==> src/rtl/fp_align_add.sv <==
// fp_align_add: front half of a single-precision adder.
// Unpacks two IEEE754 operands, orders them by magnitude, aligns the smaller
// mantissa one bit per cycle, then adds or subtracts the mantissas.
// Produces the larger exponent and a 25-bit unnormalised fraction for the
// downstream normalisation stage.
module fp_align_add #(
   parameter int MAX_SHIFT = 24
) (
   input  logic        clk,
   input  logic        rst,
   input  logic        in_valid,
   output logic        in_ready,
   input  logic [31:0] a_in,
   input  logic [31:0] b_in,
   output logic        out_valid,
   input  logic        out_ready,
   output logic        sign_out,
   output logic [7:0]  exp_max,
   output logic [24:0] fraction_25
);

   localparam int CNT_W = $clog2(MAX_SHIFT + 1);

   typedef enum logic [2:0] {
      IDLE  = 3'd0,
      SWAP  = 3'd1,
      ALIGN = 3'd2,
      ADD   = 3'd3,
      DONE  = 3'd4
   } state_t;

   state_t             state_r;
   logic [31:0]        a_r;
   logic [31:0]        b_r;
   logic               sign_l_r;
   logic               sign_s_r;
   logic [23:0]        mant_l_r;
   logic [23:0]        mant_s_r;
   logic [CNT_W-1:0]   cnt_r;
   logic               in_ready_r;
   logic               out_valid_r;
   logic               sign_out_r;
   logic [7:0]         exp_max_r;
   logic [24:0]        fraction_r;

   logic [7:0]         exp_a_s;
   logic [7:0]         exp_b_s;
   logic [23:0]        mant_a_s;
   logic [23:0]        mant_b_s;
   logic               a_is_l_s;
   logic [7:0]         exp_l_s;
   logic [7:0]         exp_sm_s;
   logic [7:0]         exp_diff_s;
   logic [CNT_W-1:0]   cnt_init_s;

   logic [24:0]        sum_s;
   logic [24:0]        dif_s;
   logic [24:0]        res_s;
   logic               res_sign_s;

   // Unpack captured operands, pick the larger one and derive the capped shift count.
   always_comb begin
      exp_a_s    = a_r[30:23];
      exp_b_s    = b_r[30:23];
      mant_a_s   = {(exp_a_s != 8'd0), a_r[22:0]};
      mant_b_s   = {(exp_b_s != 8'd0), b_r[22:0]};
      // On an exact tie A is treated as the larger operand.
      a_is_l_s   = ({exp_a_s, mant_a_s} >= {exp_b_s, mant_b_s});
      exp_l_s    = 8'd0;
      exp_sm_s   = 8'd0;
      if (a_is_l_s) begin
         exp_l_s  = exp_a_s;
         exp_sm_s = exp_b_s;
      end else begin
         exp_l_s  = exp_b_s;
         exp_sm_s = exp_a_s;
      end
      exp_diff_s = exp_l_s - exp_sm_s;
      cnt_init_s = '0;
      if (exp_diff_s > 8'(MAX_SHIFT)) begin
         cnt_init_s = CNT_W'(MAX_SHIFT);
      end else begin
         cnt_init_s = exp_diff_s[CNT_W-1:0];
      end
   end

   // Mantissa add/subtract; a zero difference always yields a positive zero.
   always_comb begin
      sum_s      = {1'b0, mant_l_r} + {1'b0, mant_s_r};
      dif_s      = {1'b0, mant_l_r} - {1'b0, mant_s_r};
      res_s      = 25'd0;
      res_sign_s = 1'b0;
      if (sign_l_r != sign_s_r) begin
         res_s = dif_s;
         if (dif_s == 25'd0) begin
            res_sign_s = 1'b0;
         end else begin
            res_sign_s = sign_l_r;
         end
      end else begin
         res_s      = sum_s;
         res_sign_s = sign_l_r;
      end
   end

   // Control FSM with all datapath and output registers.
   always_ff @(posedge clk) begin
      if (rst) begin
         state_r     <= IDLE;
         a_r         <= 32'd0;
         b_r         <= 32'd0;
         sign_l_r    <= 1'b0;
         sign_s_r    <= 1'b0;
         mant_l_r    <= 24'd0;
         mant_s_r    <= 24'd0;
         cnt_r       <= '0;
         in_ready_r  <= 1'b1;
         out_valid_r <= 1'b0;
         sign_out_r  <= 1'b0;
         exp_max_r   <= 8'd0;
         fraction_r  <= 25'd0;
      end else begin
         case (state_r)
            IDLE: begin
               if (in_valid) begin
                  a_r        <= a_in;
                  b_r        <= b_in;
                  in_ready_r <= 1'b0;
                  state_r    <= SWAP;
               end else begin
                  in_ready_r <= 1'b1;
               end
            end
            SWAP: begin
               if (a_is_l_s) begin
                  sign_l_r <= a_r[31];
                  sign_s_r <= b_r[31];
                  mant_l_r <= mant_a_s;
                  mant_s_r <= mant_b_s;
               end else begin
                  sign_l_r <= b_r[31];
                  sign_s_r <= a_r[31];
                  mant_l_r <= mant_b_s;
                  mant_s_r <= mant_a_s;
               end
               exp_max_r <= exp_l_s;
               cnt_r     <= cnt_init_s;
               if (cnt_init_s != '0) begin
                  state_r <= ALIGN;
               end else begin
                  state_r <= ADD;
               end
            end
            ALIGN: begin
               // Truncating shift: bits falling off the bottom are discarded.
               mant_s_r <= mant_s_r >> 1;
               cnt_r    <= cnt_r - CNT_W'(1);
               if (cnt_r == CNT_W'(1)) begin
                  state_r <= ADD;
               end else begin
                  state_r <= ALIGN;
               end
            end
            ADD: begin
               fraction_r <= res_s;
               sign_out_r <= res_sign_s;
               state_r    <= DONE;
            end
            DONE: begin
               // First DONE cycle raises out_valid; the handshake is only
               // taken once the result is visibly presented.
               if (out_valid_r) begin
                  if (out_ready) begin
                     out_valid_r <= 1'b0;
                     in_ready_r  <= 1'b1;
                     state_r     <= IDLE;
                  end else begin
                     out_valid_r <= 1'b1;
                  end
               end else begin
                  out_valid_r <= 1'b1;
               end
            end
            default: begin
               state_r     <= IDLE;
               in_ready_r  <= 1'b1;
               out_valid_r <= 1'b0;
            end
         endcase
      end
   end

   assign in_ready    = in_ready_r;
   assign out_valid   = out_valid_r;
   assign sign_out    = sign_out_r;
   assign exp_max     = exp_max_r;
   assign fraction_25 = fraction_r;

endmodule

==> config.mk <==
export PLATFORM = ihp-sg13g2
export DESIGN_NAME = fp_align_add
export DESIGN_NICKNAME = d
export VERILOG_FILES = /design/src/rtl/fp_align_add.sv
export SDC_FILE = /design/constraint.sdc
export NUM_CORES = 1
export LEC_CHECK = 0
export ABC_CLOCK_PERIOD_IN_PS = 2800
export BUFFER_PORTS_ARGS = -buffer_cell sg13g2_buf_2
export CAP_MARGIN = 0
export CORE_AREA = 18 18 243 246
export DETAILED_ROUTE_END_ITERATION = 12
export DIE_AREA = 0 0 261 264
export GPL_TIMING_DRIVEN = 0
export PLACE_DENSITY = 0.63
export SYNTH_ARGS = -nofsm -noshare
export SYNTH_HDL_FRONTEND = slang
export SYNTH_SLANG_ARGS = --single-unit
==> constraint.sdc <==
create_clock -name clk -period 2.8 [get_ports clk]
set_clock_uncertainty 0.2 [all_clocks]
set_input_delay 0.42 -clock clk [delete_from_list [all_inputs] [get_ports clk]]
set_output_delay 0.42 -clock clk [all_outputs]
set_load 0.02 [all_outputs]
# == Word level (Yosys, flattened, before mapping) ==
# Index checks and enable logic that the tools add are counted.
# totals
reg_bits,158
latchBits,0
ram_bits,0
rom_bits,0
inputBits,68
out_inout_bits,36
word_cells,65
mem_count,0
# op_classes
add_sub_neg,4
mul,0
div,0
order_cmp,2
eq_ne,9
n_shift,0
muxes,25
n_bitwise,1
reduce_logical,11
# op_table
cell,n
$mux 24,2
$pmux 24 s2,1
$ge 32x32->1,1
$add 24x24->25,1
$logic_not 25->1,1
$mux 25,1
$sub 24x24->25,1
$mux 8,2
$reduce_bool 8->1,2
$pmux 3 s5,1
$mux 1,11
$pmux 5 s2,1
$mux 3,3
$gt 8x5->1 const B,1
$sub 8x8->8,1
$eq 3x2->1 const B,2
$ne 2x2->1 const B,3
$reduce_and 3->1,2
$eq 5x1->1 const B,1
$mux 5,1
$reduce_bool 5->1,1
$sub 5x1->5 const B,1
$reduce_or 4->1,1
$eq 3x1->1 const B,1
9 further kinds,9

# == Longest topological paths before layout ==
# Gate-level depths: netlist of the first run.
# depth
word_depth,9
ltp_mapped,17
depth_no_buf,13

# == Worst setup path before layout of the first run ==
# OpenSTA, ideal clock, no wires.
# synth_path
kind,reg-to-reg
start,register b_r[24]
end,register cnt_r[2]
setup_time_ns,0.126
arrival_time_ns,2.057
required_ns,2.474
slack_ns,0.417
stages_incl_launch_ff,17
period_less_slack_ns,2.383
path_cell_list,dfrbpq_1 > buf_2 > nand2b_1 > a221oi_1 > o21ai_1 > a21o_1 > a21oi_1 > nand2_1 > a21o_1 > a221oi_1 > buf_2 > buf_4 > mux2_1 > a221oi_1 > a21o_1 > nand3b_1 > a21oi_1
# synth_between
elab_chain_cells,7
# synth_lines
element,line,source
"start, declared",34,logic [31:0] b_r;
"start signal, assigned",127,b_r <= b_in;
$reduce_bool 8->1,66,"mant_b_s = {(exp_b_s != 8'd0), b_r[22:0]};"
$ge 32x32->1,68,"a_is_l_s = ({exp_a_s, mant_a_s} >= {exp_b_s, mant_b_s});"
$mux 8,71,if (a_is_l_s) begin
$sub 8x8->8 *,78,exp_diff_s = exp_l_s - exp_sm_s;
$gt 8x5->1,80,if (exp_diff_s > 8'(MAX_SHIFT)) begin
$mux 5 *,80,
$pmux 5 s2 *,123,case (state_r)
"end signal, assigned",147,cnt_r <= cnt_init_s;
"end signal, assigned",157,cnt_r <= cnt_r - CNT_W'(1);
"end, declared",39,logic [CNT_W-1:0] cnt_r;
# Mark *: on every way between the ends. The rest lies on a longest branch, timed or not.
# A chain may end at the register's enable or synchronous reset.

# == Worst setup path after layout of the first run ==
# layout_path
start,register a_r[23]
end,register mant_l_r[8]
# layout_between
elab_chain_cells,3
# layout_lines
element,line,source
"start, declared",33,logic [31:0] a_r;
"start signal, assigned",126,a_r <= a_in;
$reduce_bool 8->1,65,"mant_a_s = {(exp_a_s != 8'd0), a_r[22:0]};"
$ge 32x32->1 *,68,
$mux 24 *,135,if (a_is_l_s) begin
"end signal, assigned",138,mant_l_r <= mant_a_s;
"end signal, assigned",143,mant_l_r <= mant_b_s;
"end, declared",37,logic [23:0] mant_l_r;
# Marks and branches as above.

==> impl_results.md, run 1 <==
* Yosys warning count at 1
* IO Count at between 100 and 150
* Antenna violations before repair at 0
* WS Path Type: reg2reg
* Share of layout cells above drive strength 1 at 11.4%
* Worst R2R Path Depth at 18
* Seq/Total Area, Yosys at between 30 and 40%
* Seq cells post-synth at 158
* Final core utilization at between 40% and 50%
* Syn Area/Cell at 13.3 um^2
* Die area at 68900 um^2
* Post-route ant nets at 0
* Power, Total at 10.2 mW
* Post-Place Cells at 1850
* Hold Worst Slack at 0.0260 ns
* Max Slew Vio Count at 0
* Largest net degree at the start of global routing at 17
* Hold Path Class: in2reg
* Vias per inst at slightly below 6
* Critical Path Sink: mant_l_r[8]
* DR iter-0 viols at 659
* Total wire length at 49900 um
* Yosys cell types at 34
* DIE HEIGHT at 264 um
* Routed via count at about 11000
* Metal2 usage at roughly 22%
* Pre-CTS setup slack at -0.515 ns
* DP HPWL at 40100 um
* # clock sinks at 158
* Core outline area at roughly 51000 um^2
* Metal3 Track Usage GR at 15.9%
* Crit path DAT at 2.76 ns
* Critical Path RT at 2.85 ns
* Synth-to-Final Area Change at 26.3%
* Leakage at 1730 nW
* Crit-path slowest cell: dfrbpq_1
* Final setup viols at 0
* CTS tree: done
* Depth of the CTS H-tree at 5
* CP max stage delay at 0.21 ns
* Outcome: complete, but fails checks
* GRT busiest layer: Metal2
* Part of the cycle the worst path needs at 97.0%
* Placer Congestion at 0.507
* Clock Latency Late Sink at 0.38 ns
* PortBufs at ~100
* Crit path top cell by count: buf_4
* CP Launch Type: flip-flop
* Worst-path clk slew at 0.03 ns
* Crit path buffers/inverters at 7
* GRT Residual Overflow at 0
* Crit Path Max Fanout at 8
* Tot GR Track Use at 9.41%
* Vias in the first global route at 11600
* Max-fanout violation count at 1
* Worst slew pin tran at 0.298 ns
* Nets at 2036
* CP top delay family: compound AO/OA/AOI/OAI gates
* Post-Layout Cell Count at 1968
* Min-delay src: b_in[27]
* Synth Cell Area at 20000 um^2
* Crit path depth at 18
* FF-to-FF End: mant_l_r[8]
* Relative max-transition margin at 88.1%
* N_taps at 0
* First-pass GRT wire length at 75900 um
* DRC errors left at 0
* Worst Setup End Kind: flip-flop
* Max-cap viol count at 0
* Fin. Hold Viols at 0
* Rows at 60
* Failing checks: fanout limit
* Max Freq at 368 MHz
* Power density cells at 405 nW/um^2
* Inserted Clock Buffers at 49
* Drt wl/cell at 25.4 um
* Worst VDD drop at 9.07 mV
* Critical-path cell list: nor2b_1 > a221oi_1 > o21ai_1 > a21o_1 > a21oi_2 > nand2_1 > a21o_1 > a221oi_1 > buf_2 > buf_4 > buf_4 > buf_4 > buf_4 > buf_4 > buf_8 > mux2_1 > nor2_2 > nor3_1
* Launch point of the worst path: a_r[23]
* Initial Util at roughly two fifths
* Final Critical Period at 2.72 ns
* Clk buf depth at 3
* GRT Metal4 Usage at 0.394%
* Die width at 261 um
* CTS root buffer: buf_8
* RSZ-0062 raised after global routing: true
* Worst setup margin at around 0.084 ns
* Flop2flop setup slack at between 0.08 and 0.09 ns
* First-pass iteration count of the detailed router at 5
* Post-Synthesis Cells at ~1500
* N_diodes at 0
* R2r startpoint: a_r[23]
[cells in the mapped netlist]
library cell	n	share of area (%)
nand2_1	237	8.6
dfrbpq_1	158	39
mux2_1	45	4.1
a22oi_1	47	2.5
a21o_1	11	0.70
xor2_1	21	1.5
buf_8	3	0.35
nor2_1	195	7.1
nand4_1	11	0.60
buf_4	7	0.51
tiehi	1	0.036
or3_1	6	0.38
nor2b_2	3	0.19
nor3_1	77	3.5
nand3_1	27	1.2
nor2b_1	51	2.3
o21ai_1	90	4.1
a21oi_1	149	6.7
and4_1	3	0.22
and3_1	5	0.32
nor2_2	1	0.054
a21oi_2	2	0.14
buf_1	107	3.9
nand2b_1	45	2.0
xnor2_1	32	2.3
inv_1	48	1.3
nor3_2	1	0.082
nor4_1	19	1.0
or4_1	2	0.14
nand3b_1	9	0.57
or2_1	18	0.82
and2_1	23	1.0
a221oi_1	31	2.2
buf_2	17	0.77
[worst min path at each step]
stage,end,slack [ns],cells after the start
floorplan,a_r[16],0.08,2
global placement,fraction_25[22],0.08,2
detailed placement,fraction_25[8],0.09,2
CTS,b_r[27],0.01,3
global route,b_r[23],0.008,3
finish,b_r[27],0.03,3
[cell usage in the layout (no fill, tap or decap), types with 9 or more instances in the layout]
cell type	Yosys	layout
a21o_1	11	11
a21oi_1	149	146
a221oi_1	31	31
a22oi_1	47	47
and2_1	23	23
buf_1	107	211
buf_16	0	16
buf_2	17	128
buf_4	7	9
buf_8	3	44
dfrbpq_1	158	155
dlygate4sd3_1	0	33
inv_1	48	50
mux2_1	45	45
nand2_1	237	237
nand2b_1	45	43
nand3_1	27	27
nand3b_1	9	9
nand4_1	11	11
nor2_1	195	187
nor2_2	1	9
nor2b_1	51	50
nor3_1	77	75
nor4_1	19	17
o21ai_1	90	90
or2_1	18	18
tiehi	1	158
xnor2_1	32	32
xor2_1	21	21
[worst reg2reg max path: stages, from the launching register on]
cell and delay (ns):
dfrbpq_1 0.21, nor2b_1 0.13, a221oi_1 0.21, o21ai_1 0.14, a21o_1 0.18, a21oi_2 0.09, nand2_1 0.06, a21o_1 0.14
a221oi_1 0.15, buf_2 0.11, buf_4 0.10, buf_4 0.11, buf_4 0.10, buf_4 0.14, buf_4 0.13, buf_8 0.09
mux2_1 0.18, nor2_2 0.09, nor3_1 0.05
[layout make-up]
type	instances	area [um^2]
clock inverter	2	10.9
timing repair buffer	260	2530
sequential	158	7750
clock buffer	49	1500
fill	3048	25600
tie	158	1150
multi-input combinational	1161	11000
inverter	48	261
buffer	132	1090
[through the flow]
step | setup TNS (ns) | instance area (um^2)
floorplan | 0 | 21200
global placement | 0 | 22100
finish | 0 | 25300
CTS | 0 | 25000
global route | -0.717 | 25300
detailed placement | -13.06 | 22700
[power breakdown]
group          total (mW)  internal [mW]  switching, mW
logic                4.00           1.71           2.29
clock network        2.50           1.70          0.806
registers            3.75           3.58          0.165
[per-layer routing]
layer | wire [um] | up-vias | part of all wire (%)
Metal1 | - | 5993 | -
Metal2 | 24900 | 5157 | 50
Metal3 | 23100 | 306 | 46
Metal4 | 1990 | 0 | 4.0
Metal5 | 0 | - | 0
[cells by family (layout without fill, tap and decap cells)]
group,Yosys count,after routing,synth area share [%]
xor+xnor,53,53,3.84
buf+inv,182,491,6.81
flops,158,158,38.6
simple gates,733,733,30.1
other cells,1,158,0.0362
mux,45,45,4.08
compound gates,330,330,16.5
[registers in the layout, summed over array words and instances, names as in the netlist]
signal,flops
a_r,32
b_r,32
fraction_25,25
mant_l_r,24
mant_s_r,24
exp_max,8
cnt_r,5
state_r,3
in_ready,1
out_valid,1
sign_l_r,1
sign_out,1
sign_s_r,1
[repair_timing]
action,CTS,global route
setup endpoints to repair,54,44
resized for setup,15,42
pin swaps,8,18
hold buffers,33,0
endpoints found under the hold margin,33,0
setup buffers,13,22
Note: power is estimated with default switching activity, not from simulation.
==> inputs of run 2 (changes only) <==
==> config.mk (replaced) <==
export PLATFORM = ihp-sg13g2
export DESIGN_NAME = fp_align_add
export DESIGN_NICKNAME = d
export VERILOG_FILES = /design/src/rtl/fp_align_add.sv
export SDC_FILE = /design/constraint.sdc
export NUM_CORES = 1
export LEC_CHECK = 0
export ABC_AREA = 1
export ABC_CLOCK_PERIOD_IN_PS = 2800
export BUFFER_PORTS_ARGS = -buffer_cell sg13g2_buf_2
export CAP_MARGIN = 0
export CORE_AREA = 18 18 229 232
export DETAILED_ROUTE_END_ITERATION = 12
export DIE_AREA = 0 0 247 250
export GPL_TIMING_DRIVEN = 0
export PLACE_DENSITY = 0.64
export SYNTH_ARGS = -nofsm -noshare
export SYNTH_HDL_FRONTEND = slang
export SYNTH_SLANG_ARGS = --single-unit
==> impl_results.md, run 2 <==
* Max Freq at slightly above 300 MHz
* Initial Util at 39.2%
* Depth of the CTS H-tree at 5
* Syn Area/Cell at 13.5 um^2
* Tot GR Track Use at 10.4%
* N_diodes at 0
* Synth Cell Area at around 18000 um^2
* Max Slew Vio Count at 0
* CTS tree: done
* Post-Synthesis Cells at 1299
* CTS root buffer: buf_8
* Power density cells at 508 nW/um^2
* DR iter-0 viols at roughly 700
* Routed length on Metal3 at 20100 um
* Top post-synthesis cells by area: dfrbpq_1, a21oi_1, o21ai_1
* Max-cap viol count at 0
* Yosys warning count at 1
* Total wire length at 48600 um
* Most frequent cells in the layout: buf_1, a21oi_1, o21ai_1
* Internal power at just under 8 mW
* Crit Path Max Fanout at 4
* Combinational cell fraction of total power at 47.1%
* Hold Worst Slack at around 0.052 ns
* DRC errors left at 0
* Inserted Clock Buffers at 49
* Area leader, netlist: dfrbpq_1
* First-pass iteration count of the detailed router at 5
* Part of the cycle the worst path needs at 118%
* Synth-to-Final Area Change at 37.1%
* Synth Flop Type: dfrbpq_1
* Post-synth top cells: a21oi_1, o21ai_1, dfrbpq_1
* PortBufs at between 100 and 150
* Crit path DAT at 3.35 ns
* Pre-CTS setup slack at -0.472 ns
* Vias per inst at 5.83
* IO Count at 104
* Count leader, synth: a21oi_1
* Seq cells post-synth at 158
* Final Critical Period at 3.30 ns
* Worst VDD drop at 8.28 mV
* Worst setup margin at -0.499 ns
* Seq/Total Area, Yosys at 44.2%
* Clk buf depth at 3
* Critical Path RT at 2.85 ns
* Commonest non-fill, non-tap cell in the layout: buf_1
* GRT Residual Overflow at 0
* Nets at approximately 2000
* Placer Congestion at 0.510
* Post-synth top area share at 44.2%
* Antenna violations before repair at 0
* RSZ-0062 raised after global routing: true
* Filler cell count at about 2500
* Sequential share of power at 32.6%
* Fin. Hold Viols at 0
* Die width at roughly 250 um
* Final setup viols at 20
* Metal4 Wirelength at 4480 um
* Clock Latency Late Sink at 0.37 ns
* Post-route ant nets at 0
* Max-fanout violation count at 1
* WS Path Type: reg2reg
* Routed via count at between 10000 and 15000
* Relative max-transition margin at a little over four fifths
* Core outline area at ~45000 um^2
* Yosys cell types at 32
* Reg area at ~7800 um^2
* Worst slew pin tran at 0.391 ns
* Worst-path clk slew at 0.03 ns
* Leakage at 1440 nW
* Outcome: complete, but fails checks
* Failing checks: fanout limit, setup timing
* First-pass GRT wire length at ~74000 um
* Multi-input gate area at 8520 um^2
* Switching Fraction at 34.8%
* N_taps at 0
* CP Launch Type: flip-flop
* Crit-path slowest cell: dfrbpq_2
* CP max stage delay at around 0.20 ns
* Drt wl/cell at approximately 26 um
* DIE HEIGHT at 250 um
* Vias in the first global route at 10800
* Rows at 56
* Clk pwr share at 20.3%
* Net Sw Power at 4.24 mW
* Die area at ~62000 um^2
* Largest net degree at the start of global routing at 17
* DP HPWL at 34900 um
* Worst Setup End Kind: flip-flop
* Share of layout cells above drive strength 1 at 15.8%
* # clock sinks at 158
* Hold Path Class: in2reg
* Metal2 WL at 24100 um
run 2: path summary, 6_finish.rpt:
| check | start | to | slack (ns) | depth (start not counted) |
|---|---|---|---|---|
| max | mant_s_r[1] | sign_out | -0.50 | 30 |
| min | b_in[26] | b_r[26] | 0.05 | 3 |
| max reg2reg | mant_s_r[1] | sign_out | -0.50 | 30 |
| min reg2reg | in_ready | in_ready | 0.10 | 2 |
run 2: critical path, delay by kind of cell (launching register included):
family	cells	cell delay, ns
and+or+nand+nor	18	1.50
DFF	1	0.20
AOI/OAI and AO/OA	11	1.18
buffers and inverters	1	0.09
run 2: logic make-up after synthesis:
kind of cell / after synthesis / synth area share [%]
xor+xnor: 30 / 2.49
other cells: 1 / 0.0415
simple gates: 424 / 20.4
mux: 1 / 0.104
compound gates: 460 / 24.7
flops: 158 / 44.2
buf+inv: 225 / 8.11
run 2: area by class of cell:
| class | instances | area share (%) |
|---|---|---|
| inverter | 154 | 3.63 |
| timing repair buffer | 387 | 14.0 |
| sequential | 158 | 32.3 |
| clock buffer | 49 | 6.27 |
| clock inverter | 2 | 0.0454 |
| multi-input combinational | 915 | 35.5 |
| tie | 158 | 4.78 |
| buffer | 71 | 3.37 |
run 2: metal layers:
layer   GRT usage (%)  up-vias  share of wire [%]
Metal3           15.4      546                 41
Metal2           26.0     4959                 49
Metal1              -     5535                  -
Metal5              0        -              0.021
Metal4           1.54        2                9.2
run 2: power groups by stage:
stage | combinational, mW | clock, mW | sequential (mW)
5_1_grt | 6.30 | 2.59 | 4.02
6_report | 5.74 | 2.47 | 3.97
3_3_place_gp | 3.51 | 0 | 3.97
3_5_place_dp | 3.73 | 0 | 3.99
4_1_cts | 4.66 | 2.48 | 3.97
2_1_floorplan | 2.65 | 0 | 3.95
run 2: per-stage QoR:
step	total power, mW	cell area (um^2)	setup TNS, ns	cells	utilization, %
detailed placement	7.72	20100	-17.35	1625	45.0
global placement	7.49	19600	-7.03	1558	43.9
global route	12.9	24000	-11.90	1894	53.8
finish	12.2	24000	-5.35	1894	53.8
CTS	11.1	23100	-0.994	1860	51.9
floorplan	6.60	18600	0	1456	-
run 2: repair_timing:
| action | 4_1_cts | 5_1_grt |
|---|---|---|
| endpoints found under the setup margin | 64 | 67 |
| hold endpoints to repair | 1 | 0 |
| pin swaps | 30 | 42 |
| setup buffers | 184 | 56 |
| hold buffers | 1 | 0 |
| resized for setup | 56 | 73 |
==> inputs of run 3 (changes only) <==
--- a/config.mk
+++ b/config.mk
@@ -13,7 +13,7 @@
 export DETAILED_ROUTE_END_ITERATION = 12
 export DIE_AREA = 0 0 247 250
 export GPL_TIMING_DRIVEN = 0
-export PLACE_DENSITY = 0.64
+export PLACE_DENSITY_LB_ADDON = 0.3
 export SYNTH_ARGS = -nofsm -noshare
 export SYNTH_HDL_FRONTEND = slang
 export SYNTH_SLANG_ARGS = --single-unit
==> impl_results.md, run 3 (same netlist as run 2, synthesis figures left out) <==
* Vias in the first global route at 10800
* Relative max-transition margin at 85.1%
* Placer Congestion at approximately 0.5
* Worst R2R Path Depth at 28
* Net Sw Power at 4.01 mW
* Routed via count at 11000
* R2r startpoint: mant_s_r[2]
* Top layer used by detailed routing: Metal5
* CP top delay family: simple AND/OR/NAND/NOR gates
* Area after DPL at 20100 um^2
* Final setup viols at 15
* Launch point of the worst path: mant_s_r[2]
* Failing checks: fanout limit, setup timing
* Worst setup margin at -0.419 ns
* Part of the cycle the worst path needs at 115%
* Routed length on Metal3 at ~20000 um
* Total wire length at about 47000 um
* Nets at approximately 1900
* Design area at 23300 um^2
* Commonest non-fill, non-tap cell in the layout: buf_1
* Die area at 61800 um^2
* Die width at 247 um
* Tot GR Track Use at 10.1%
* Final core utilization at between 50% and 60%
* DIE HEIGHT at 250 um
* Crit path top cell by count: buf_1
* Rows at 56
* Drt wl/cell at 25.3 um
* Worst-path clk slew at 0.03 ns
* Antenna violations before repair at 0
* N_diodes at 0
* Post-Place Cells at 1625
* Inserted Clock Buffers at 49
* Largest net degree at the start of global routing at 17
* CTS tree: done
* Worst VDD drop at between 10 and 15 mV
* Post-route ant nets at 0
* Max-fanout violation count at 1
* DP HPWL at 34800 um
* Fin. Hold Viols at 0
* CP Launch Type: flip-flop
* Synth-to-Final Area Change at 33.3%
* Worst Setup End Kind: flip-flop
* DR iter-0 viols at 710
* Leakage at approximately 1500 nW
* Depth of the CTS H-tree at 5
* Core outline area at 44600 um^2
* PortBufs at 102
* Sequential share of power at 34.7%
* Hold Path Class: in2reg
* Internal power at 7.43 mW
* Flop2flop setup slack at -0.42 ns
* Crit Path Max Fanout at 5
* Combinational cell fraction of total power at 43.6%
* Crit path DAT at 3.28 ns
* Max Slew Vio Count at 0
* Crit-path slowest cell: dfrbpq_2
* CTS root buffer: buf_8
* Most frequent cells in the layout: buf_1, a21oi_1, o21ai_1
* First-pass GRT wire length at 71600 um
* Power density cells at 490 nW/um^2
* Max-cap viol count at 0
* Critical Path Sink: sign_out
* Critical Path RT at 2.86 ns
* WS Path Type: reg2reg
* Metal4 Wirelength at 4360 um
* Max Freq at 311 MHz
* Outcome: complete, but fails checks
* Metal2 WL at ~23000 um
* Clock Latency Late Sink at between 0.3 and 0.4 ns
* Post-Layout Cell Count at between 1500 and 2000
* Switching Fraction at 35.1%
* GRT Residual Overflow at 0
* Share of layout cells above drive strength 1 at 15.9%
* Clk buf depth at 3
* RSZ-0062 raised after global routing: true
* Crit path buffers/inverters at 10
* CP max stage delay at around 0.22 ns
* Clk pwr share at 21.7%
* FF-to-FF End: sign_out
* Worst slew pin tran at 0.373 ns
* Vias per inst at 5.92
* Min-delay src: b_in[9]
* First-pass iteration count of the detailed router at 4
* Crit path depth at 28
* IO Count at roughly 100
* DRC errors left at 0
* # clock sinks at approximately 160
* Final Critical Period at between 3 and 4 ns
* N_taps at 0
* Initial Util at 39.2%
run 3: worst min-delay path by stage:
| stage | end | cells past startpoint |
|---|---|---|
| after floorplan | a_r[31] | 2 |
| after global placement | in_ready | 2 |
| after detailed placement | fraction_25[24] | 2 |
| after CTS | b_r[23] | 3 |
| final | b_r[9] | 3 |
| after global routing | b_r[23] | 3 |
run 3: stage by stage:
| step | power (mW) | hold slack (ns) | setup TNS [ns] | setup slack (ns) |
|---|---|---|---|---|
| after floorplan | 6.60 | 0.0814 | 0 | 0.0627 |
| after global placement | 7.47 | 0.0951 | -6.14 | -0.336 |
| after detailed placement | 7.72 | 0.0975 | -16.53 | -0.430 |
| after CTS | 10.9 | 0.0294 | -0.950 | -0.183 |
| after global routing | 12.1 | 0.0220 | -7.65 | -0.653 |
| final | 11.4 | 0.0522 | -3.65 | -0.419 |
run 3: timing repair:
action                     CTS  global route
setup buffers              171            37
setup endpoints to repair   64            71
resized for setup           49            53
hold endpoints to repair     1             0
hold buffers                 1             0
pin swaps                   34            44
run 3: per-layer routing:
metal   global-route usage, %  up-vias
Metal1                      -     5453
Metal2                   25.4     4937
Metal5                      0        -
Metal3                   15.2      558
Metal4                   1.22        3
run 3: tightest hold or removal path: stages:
cell and delay (ns):
buf_2 0.06, o21ai_1 0.08, a21oi_1 0.03
run 3: power by group through the flow:
stage	clock network [mW]	logic [mW]	registers, mW
finish	2.48	4.99	3.97
global route	2.60	5.46	4.02
CTS	2.49	4.39	3.97
detailed placement	0	3.74	3.99
global placement	0	3.50	3.97
floorplan	0	2.65	3.95
run 3: cell type report:
| class | count | area, um^2 |
|---|---|---|
| Clock inverter | 2 | 10.9 |
| Multi-Input combinational cell | 915 | 8510 |
| Tie cell | 158 | 1150 |
| Sequential cell | 158 | 7760 |
| Buffer | 71 | 660 |
| Fill cell | 2614 | 21300 |
| Timing Repair Buffer | 344 | 2870 |
| Inverter | 154 | 867 |
| Clock buffer | 49 | 1500 |
